## src/rtl/multicycle_control_if.sv

```systemverilog
// Control bundle between the multi-cycle MIPS control FSM and its datapath.
// The master side is the FSM; the slave side is the datapath, memory and register file.
interface multicycle_control_if;
   logic [5:0] opcode;
   logic       zero;
   logic       jreg;
   logic       pc_en;
   logic [1:0] pc_src;
   logic       ir_write;
   logic       mem_read;
   logic       mem_write;
   logic       i_or_d;
   logic       reg_write;
   logic       reg_dst;
   logic       mem_to_reg;
   logic       alu_src_a;
   logic [1:0] alu_src_b;
   logic       zero_ext;
   logic [2:0] alu_op;
   logic       done;
   logic       illegal_op;
   logic [3:0] state;

   modport master (
      input  opcode, zero, jreg,
      output pc_en, pc_src, ir_write, mem_read, mem_write, i_or_d,
             reg_write, reg_dst, mem_to_reg, alu_src_a, alu_src_b,
             zero_ext, alu_op, done, illegal_op, state
   );

   modport slave (
      output opcode, zero, jreg,
      input  pc_en, pc_src, ir_write, mem_read, mem_write, i_or_d,
             reg_write, reg_dst, mem_to_reg, alu_src_a, alu_src_b,
             zero_ext, alu_op, done, illegal_op, state
   );
endinterface

```

## src/rtl/multicycle_control.sv

```systemverilog
// Main sequencing FSM of the multi-cycle MIPS core: fetch, decode, execute,
// memory and write-back steps with Moore outputs decoded from the current state.
module multicycle_control (
   input logic                  clk,
   input logic                  rst,
   multicycle_control_if.master bus
);

   localparam logic [3:0] S_IDLE      = 4'd0;
   localparam logic [3:0] S_FETCH     = 4'd1;
   localparam logic [3:0] S_DECODE    = 4'd2;
   localparam logic [3:0] S_MEM_ADDR  = 4'd3;
   localparam logic [3:0] S_MEM_READ  = 4'd4;
   localparam logic [3:0] S_MEM_WB    = 4'd5;
   localparam logic [3:0] S_MEM_WRITE = 4'd6;
   localparam logic [3:0] S_R_EXEC    = 4'd7;
   localparam logic [3:0] S_R_WB      = 4'd8;
   localparam logic [3:0] S_BRANCH    = 4'd9;
   localparam logic [3:0] S_I_EXEC    = 4'd10;
   localparam logic [3:0] S_I_WB      = 4'd11;
   localparam logic [3:0] S_JUMP      = 4'd12;
   localparam logic [3:0] S_JR        = 4'd13;

   localparam logic [5:0] OP_RTYPE = 6'b000000;
   localparam logic [5:0] OP_J     = 6'b000010;
   localparam logic [5:0] OP_BEQ   = 6'b000100;
   localparam logic [5:0] OP_ADDI  = 6'b001000;
   localparam logic [5:0] OP_ANDI  = 6'b001100;
   localparam logic [5:0] OP_LW    = 6'b100011;
   localparam logic [5:0] OP_SW    = 6'b101011;

   localparam logic [2:0] ALU_ADD   = 3'b000;
   localparam logic [2:0] ALU_SUB   = 3'b001;
   localparam logic [2:0] ALU_AND   = 3'b011;
   localparam logic [2:0] ALU_RTYPE = 3'b100;

   logic [3:0] state_q, state_d;
   logic [5:0] op_q, op_d;

   // State and latched-opcode registers.
   always_ff @(posedge clk) begin
      if (rst) begin
         state_q <= S_IDLE;
         op_q    <= 6'd0;
      end else begin
         state_q <= state_d;
         op_q    <= op_d;
      end
   end

   // Opcode is captured only in DECODE so later IR changes cannot disturb execution.
   always_comb begin
      op_d = op_q;
      if (state_q == S_DECODE) begin
         op_d = bus.opcode;
      end else begin
         op_d = op_q;
      end
   end

   // Next-state logic.
   always_comb begin
      state_d = S_IDLE;
      case (state_q)
         S_IDLE:      state_d = S_FETCH;
         S_FETCH:     state_d = S_DECODE;
         S_DECODE: begin
            case (bus.opcode)
               OP_LW, OP_SW:     state_d = S_MEM_ADDR;
               OP_RTYPE:         state_d = S_R_EXEC;
               OP_BEQ:           state_d = S_BRANCH;
               OP_ADDI, OP_ANDI: state_d = S_I_EXEC;
               OP_J:             state_d = S_JUMP;
               default:          state_d = S_FETCH;
            endcase
         end
         S_MEM_ADDR: begin
            if (op_q == OP_LW) begin
               state_d = S_MEM_READ;
            end else begin
               state_d = S_MEM_WRITE;
            end
         end
         S_MEM_READ:  state_d = S_MEM_WB;
         S_MEM_WB:    state_d = S_FETCH;
         S_MEM_WRITE: state_d = S_FETCH;
         S_R_EXEC: begin
            // jreg is only meaningful here, while alu_op selects R-type decode.
            if (bus.jreg) begin
               state_d = S_JR;
            end else begin
               state_d = S_R_WB;
            end
         end
         S_R_WB:      state_d = S_FETCH;
         S_BRANCH:    state_d = S_FETCH;
         S_I_EXEC:    state_d = S_I_WB;
         S_I_WB:      state_d = S_FETCH;
         S_JUMP:      state_d = S_FETCH;
         S_JR:        state_d = S_FETCH;
         default:     state_d = S_IDLE;
      endcase
   end

   // Moore output decode; pc_en in BRANCH follows zero combinationally.
   always_comb begin
      bus.pc_en      = 1'b0;
      bus.pc_src     = 2'b00;
      bus.ir_write   = 1'b0;
      bus.mem_read   = 1'b0;
      bus.mem_write  = 1'b0;
      bus.i_or_d     = 1'b0;
      bus.reg_write  = 1'b0;
      bus.reg_dst    = 1'b0;
      bus.mem_to_reg = 1'b0;
      bus.alu_src_a  = 1'b0;
      bus.alu_src_b  = 2'b00;
      bus.zero_ext   = 1'b0;
      bus.alu_op     = ALU_ADD;
      bus.done       = 1'b0;
      bus.illegal_op = 1'b0;
      case (state_q)
         S_FETCH: begin
            bus.mem_read  = 1'b1;
            bus.ir_write  = 1'b1;
            bus.alu_src_b = 2'b01;
            bus.pc_en     = 1'b1;
         end
         S_DECODE: begin
            bus.alu_src_b = 2'b11;
            case (bus.opcode)
               OP_LW, OP_SW, OP_RTYPE, OP_BEQ,
               OP_ADDI, OP_ANDI, OP_J: bus.illegal_op = 1'b0;
               default:                bus.illegal_op = 1'b1;
            endcase
         end
         S_MEM_ADDR: begin
            bus.alu_src_a = 1'b1;
            bus.alu_src_b = 2'b10;
         end
         S_MEM_READ: begin
            bus.mem_read = 1'b1;
            bus.i_or_d   = 1'b1;
         end
         S_MEM_WB: begin
            bus.reg_write  = 1'b1;
            bus.mem_to_reg = 1'b1;
            bus.done       = 1'b1;
         end
         S_MEM_WRITE: begin
            bus.mem_write = 1'b1;
            bus.i_or_d    = 1'b1;
            bus.done      = 1'b1;
         end
         S_R_EXEC: begin
            bus.alu_src_a = 1'b1;
            bus.alu_op    = ALU_RTYPE;
         end
         S_R_WB: begin
            bus.reg_write = 1'b1;
            bus.reg_dst   = 1'b1;
            bus.done      = 1'b1;
         end
         S_BRANCH: begin
            bus.alu_src_a = 1'b1;
            bus.alu_op    = ALU_SUB;
            bus.pc_src    = 2'b01;
            bus.pc_en     = bus.zero;
            bus.done      = 1'b1;
         end
         S_I_EXEC: begin
            bus.alu_src_a = 1'b1;
            bus.alu_src_b = 2'b10;
            if (op_q == OP_ANDI) begin
               bus.alu_op   = ALU_AND;
               bus.zero_ext = 1'b1;
            end else begin
               bus.alu_op   = ALU_ADD;
               bus.zero_ext = 1'b0;
            end
         end
         S_I_WB: begin
            bus.reg_write = 1'b1;
            bus.done      = 1'b1;
         end
         S_JUMP: begin
            bus.pc_src = 2'b10;
            bus.pc_en  = 1'b1;
            bus.done   = 1'b1;
         end
         S_JR: begin
            bus.pc_src = 2'b11;
            bus.pc_en  = 1'b1;
            bus.done   = 1'b1;
         end
         default: begin
            bus.pc_en = 1'b0;
         end
      endcase
   end

   // Debug view of the current state.
   always_comb begin
      bus.state = state_q;
   end

endmodule

```

## src/flat_wrapper.sv

```systemverilog
// flat-port wrapper written by rule: the top's interface ports become plain ports
module multicycle_control_flat 
  (clk, rst, bus_opcode, bus_zero, bus_jreg, bus_pc_en, bus_pc_src, bus_ir_write, bus_mem_read, bus_mem_write, bus_i_or_d, bus_reg_write, bus_reg_dst, bus_mem_to_reg, bus_alu_src_a, bus_alu_src_b, bus_zero_ext, bus_alu_op, bus_done, bus_illegal_op, bus_state);
  multicycle_control_if bus_i ();
  input logic clk;
  input logic rst;
  input wire logic [$bits(bus_i.opcode)-1:0] bus_opcode;
  input wire logic [$bits(bus_i.zero)-1:0] bus_zero;
  input wire logic [$bits(bus_i.jreg)-1:0] bus_jreg;
  output wire logic [$bits(bus_i.pc_en)-1:0] bus_pc_en;
  output wire logic [$bits(bus_i.pc_src)-1:0] bus_pc_src;
  output wire logic [$bits(bus_i.ir_write)-1:0] bus_ir_write;
  output wire logic [$bits(bus_i.mem_read)-1:0] bus_mem_read;
  output wire logic [$bits(bus_i.mem_write)-1:0] bus_mem_write;
  output wire logic [$bits(bus_i.i_or_d)-1:0] bus_i_or_d;
  output wire logic [$bits(bus_i.reg_write)-1:0] bus_reg_write;
  output wire logic [$bits(bus_i.reg_dst)-1:0] bus_reg_dst;
  output wire logic [$bits(bus_i.mem_to_reg)-1:0] bus_mem_to_reg;
  output wire logic [$bits(bus_i.alu_src_a)-1:0] bus_alu_src_a;
  output wire logic [$bits(bus_i.alu_src_b)-1:0] bus_alu_src_b;
  output wire logic [$bits(bus_i.zero_ext)-1:0] bus_zero_ext;
  output wire logic [$bits(bus_i.alu_op)-1:0] bus_alu_op;
  output wire logic [$bits(bus_i.done)-1:0] bus_done;
  output wire logic [$bits(bus_i.illegal_op)-1:0] bus_illegal_op;
  output wire logic [$bits(bus_i.state)-1:0] bus_state;
  assign bus_i.opcode = bus_opcode;
  assign bus_i.zero = bus_zero;
  assign bus_i.jreg = bus_jreg;
  assign bus_pc_en = bus_i.pc_en;
  assign bus_pc_src = bus_i.pc_src;
  assign bus_ir_write = bus_i.ir_write;
  assign bus_mem_read = bus_i.mem_read;
  assign bus_mem_write = bus_i.mem_write;
  assign bus_i_or_d = bus_i.i_or_d;
  assign bus_reg_write = bus_i.reg_write;
  assign bus_reg_dst = bus_i.reg_dst;
  assign bus_mem_to_reg = bus_i.mem_to_reg;
  assign bus_alu_src_a = bus_i.alu_src_a;
  assign bus_alu_src_b = bus_i.alu_src_b;
  assign bus_zero_ext = bus_i.zero_ext;
  assign bus_alu_op = bus_i.alu_op;
  assign bus_done = bus_i.done;
  assign bus_illegal_op = bus_i.illegal_op;
  assign bus_state = bus_i.state;
  multicycle_control u_core (.clk(clk), .rst(rst), .bus(bus_i));
endmodule
```

## config.mk

```make
export PLATFORM = asap7
export DESIGN_NAME = multicycle_control_flat
export DESIGN_NICKNAME = d
export VERILOG_FILES = /design/src/rtl/multicycle_control_if.sv /design/src/rtl/multicycle_control.sv /design/src/flat_wrapper.sv
export SDC_FILE = /design/constraint.sdc
export NUM_CORES = 1
export LEC_CHECK = 0
export ABC_CLOCK_PERIOD_IN_PS = 375
export BUFFER_PORTS_ARGS = -buffer_cell BUFx3_ASAP7_75t_R
export CAP_MARGIN = 0
export CORE_ASPECT_RATIO = 1.2
export CORE_MARGIN = 1
export CORE_UTILIZATION = 54
export CORNER = TC
export DETAILED_ROUTE_END_ITERATION = 12
export PLACE_DENSITY_LB_ADDON = 0.15
export SYNTH_ARGS = -nofsm -noshare
export SYNTH_HDL_FRONTEND = slang
export SYNTH_SLANG_ARGS = --single-unit
```

## constraint.sdc

```tcl
# times in ps, capacitances in fF
create_clock -name clk -period 375 [get_ports clk]
set_input_delay 18.75 -clock clk [delete_from_list [all_inputs] [get_ports clk]]
set_output_delay 18.75 -clock clk [all_outputs]
set_load 1 [all_outputs]
```

==> out/qor.yml <==
first_pass_iters: 2
dr_total_vias: 1159
io_buffers: 32
track_usage: 0.0778
startpoint: "u_core.bus.state[0]"
synth_fa_ha_area_frac: 0
power.switching_w: 0.0000339
drive_gt1_frac: 0.547
reg2reg_to: "u_core.op_q[0]"
ys_ff_latch: 10
grt_pass1_wl_um: 466
synth_area_per_cell_um2: 0.117
route.m3.wl_um: 141
relSlewSlack: 0.711
clockPowerShare: 0.232
dp_hpwl_um: 227
cts_sinks: 10
register_area_um2: 2.92
min_from: "rst"
die_area_um2: 45.3
synth_comb_area_leader: "simple AND/OR/NAND/NOR gates"
stdcell_count: 173
cp-end-kind: "primary output"
tns_ps: 0
drt_iter0_markers: 32
p_int_w: 0.0000710
clkLatencyLatePin_ps: 40
slew_violations: 0
r2r_slack_ps: 101
die_width_um: 6.31
area_delta_synth_final_pct: 33.1
cts_buffers: 3
wl_per_cell_um: 1.65
async_reset_ff_frac: 0
status: "finished clean"
synth_cell_type_count: 31
seq_area_frac_synth: 0.242
grt_max_degree: 16
rows: 18
rsz0062_at_grt: "no"
clock.fmax_mhz: 3420
worstPathRequired_ps: 356
p_leak_nw: 16.2
core-area_um2: 20.7
cpMaxStageDelayCell: "DFFHQNx1"
worstPathCellList: "INVx2 > AND2x4 > AO222x2 > BUFx3"
synth_compound_area_frac: 0.297
cts-root-buf: "BUFx2"
maxCapViolCount: 0
place_area_um2: 15.6
wl_m4_um: 29
drc: 0
cp-endpoint: "bus_done"
worst_path_largest_cell_delay_ps: 91
drt_wl_total_um: 285
cts_max_path_buffers: 2
viasPerCell: 6.70
tightest_slew_ps: 92.4
multi_input_area_um2: 7.98
fin_crit_sh: 0.781
wl_m2_um: 100
cp_max_fo: 12
p_sw_frac: 0.323
start_util: 0.581
ff2ff_path_depth: 4
place_congestion: 0.485
critical_path_class: "reg2out"
synthXorXnorAreaFrac: 0.0133
yosysWarningCount: 1
design_area_um2: 16.0
finalSetupViolations: 0
p_per_area_nw_per_um2: 6550
timing.final.hold_violations: 0
clk_pin_slew_worst_paths_ps: 21
netlist_area_um2: 12.0
p_comb_frac: 0.381
hold_path.class: "in2reg"
finClkSkew_ps: 3.05
cp.arrival_ps: 274
cts_tree: "built"
peakVddDrop_mv: 2.59
grt_pass1_vias: 1062
pwr-share-seq: 0.387
ant_nets: 0
dieHeight_um: 7.17
htree_levels: 1
crit_path_start_kind: "flip-flop"
layout_min_cycle_time_ps: 293
antenna_cells: 0
ys.flop_type: "DFFHQNx1"
synthCells: 103
synth_simple_gate_area_frac: 0.352
fill_cells: 121
cts_repair_resize_count: 0
place_inst: 168
nets: 148
worstReg2RegStart: "u_core.bus.state[0]"
grt_overflow: 0
syn_nets: 113
io_pins: 33
## routing by layer
layer / vias up / track usage / share of wire
M1: 444 / - / -
M2: 610 / 0.166 / 0.35
M3: 83 / 0.154 / 0.49
M4: 22 / 0.0282 / 0.10
M5: 0 / 0.0308 / 0.049
M6: 0 / 0 / 0
M7: - / 0 / 0
## registers in the layout (all words and copies together), names as in the netlist
name,count
u_core.op_q,6
u_core.bus.state,4
## per-stage QoR
stage	setup WS (ps)	hold slack (ps)	total power [W]	util
after global placement	112	36.2	0.0000810	0.753
after detailed placement	106	36.2	0.0000815	0.753
after global routing	75.1	5.07	0.000108	0.773
after CTS	84.7	6.49	0.000105	0.773
final	82.3	6.39	0.000105	0.773
after floorplan	153	14.4	0.0000696	-
## cell usage after synthesis, drive strengths merged, types with 2 or more instances
cell | instances | share of area
DFFHQN | 10 | 0.24
AOI211 | 2 | 0.029
OR4 | 2 | 0.017
OA21 | 5 | 0.042
AO21 | 6 | 0.045
OR3 | 8 | 0.058
BUF | 6 | 0.045
NOR2 | 3 | 0.022
AND2 | 10 | 0.077
OR2 | 2 | 0.015
INV | 12 | 0.051
NAND2 | 6 | 0.044
AND5 | 3 | 0.029
AND3 | 5 | 0.036
AND4 | 4 | 0.035
OR5 | 2 | 0.019
OA211 | 8 | 0.077
AOI21 | 3 | 0.029
## cell families (layout without fill, tap and decap cells)
kind of cell / Yosys count / in the layout
AOI/OAI and AO/OA: 29 / 29
and+or+nand+nor: 45 / 45
xor gates and xnor gates: 1 / 1
buffers and inverters: 18 / 52
DFF: 10 / 10
## worst min path at each step
| stage | end | depth (start not counted) | slack (ps) |
|---|---|---|---|
| CTS | u_core.bus.state[3] | 3 | 6 |
| detailed placement | u_core.op_q[3] | 2 | 36 |
| global placement | u_core.op_q[3] | 2 | 36 |
| global route | u_core.bus.state[3] | 3 | 5 |
| floorplan | u_core.bus.state[3] | 1 | 14 |
| finish | u_core.bus.state[3] | 3 | 6 |
## worst max-delay path: cells and delay by family, from the launching register on
kind                   cells  cell delay, ps
buffers and inverters      2              59
AND/OR/NAND/NOR            1              34
flip-flops                 1              91
AO/OA/AOI/OAI              1              48
## cells in the final DEF, fill, tap and decap left out, drive strengths merged
master	instances
OR5	2
AND4	4
AOI211	2
OA21	5
AND2	10
OR3	8
OA31	1
AND3	5
AND5	3
AO221	1
OR2	2
AOI21	3
DFFHQN	10
NOR2	3
OA211	8
AO21	6
BUF	40
NAND2	6
OR4	2
OAI21	1
XNOR2	1
AO222	1
AO31	1
INV	12
## final cells by class
type | instances | share of cell area
multi-input combinational | 75 | 0.498
sequential | 10 | 0.182
tap | 36 | 0.0655
inverter | 12 | 0.0382
clock buffer | 4 | 0.0209
timing repair buffer | 36 | 0.196
## power groups by stage
stage	clock, W	sequential (W)	combinational (W)
floorplan	0	0.0000401	0.0000295
global placement	0	0.0000418	0.0000392
detailed placement	0	0.0000418	0.0000397
CTS	0.0000245	0.0000406	0.0000400
global route	0.0000260	0.0000408	0.0000415
finish	0.0000243	0.0000406	0.0000401
## repair_timing
action / 4_1_cts / 5_1_grt
endpoints found under the hold margin: 2 / 0
hold buffers: 1 / 0
setup buffers: 0 / 0
No activity file was read; power rests on OpenSTA's default activity.
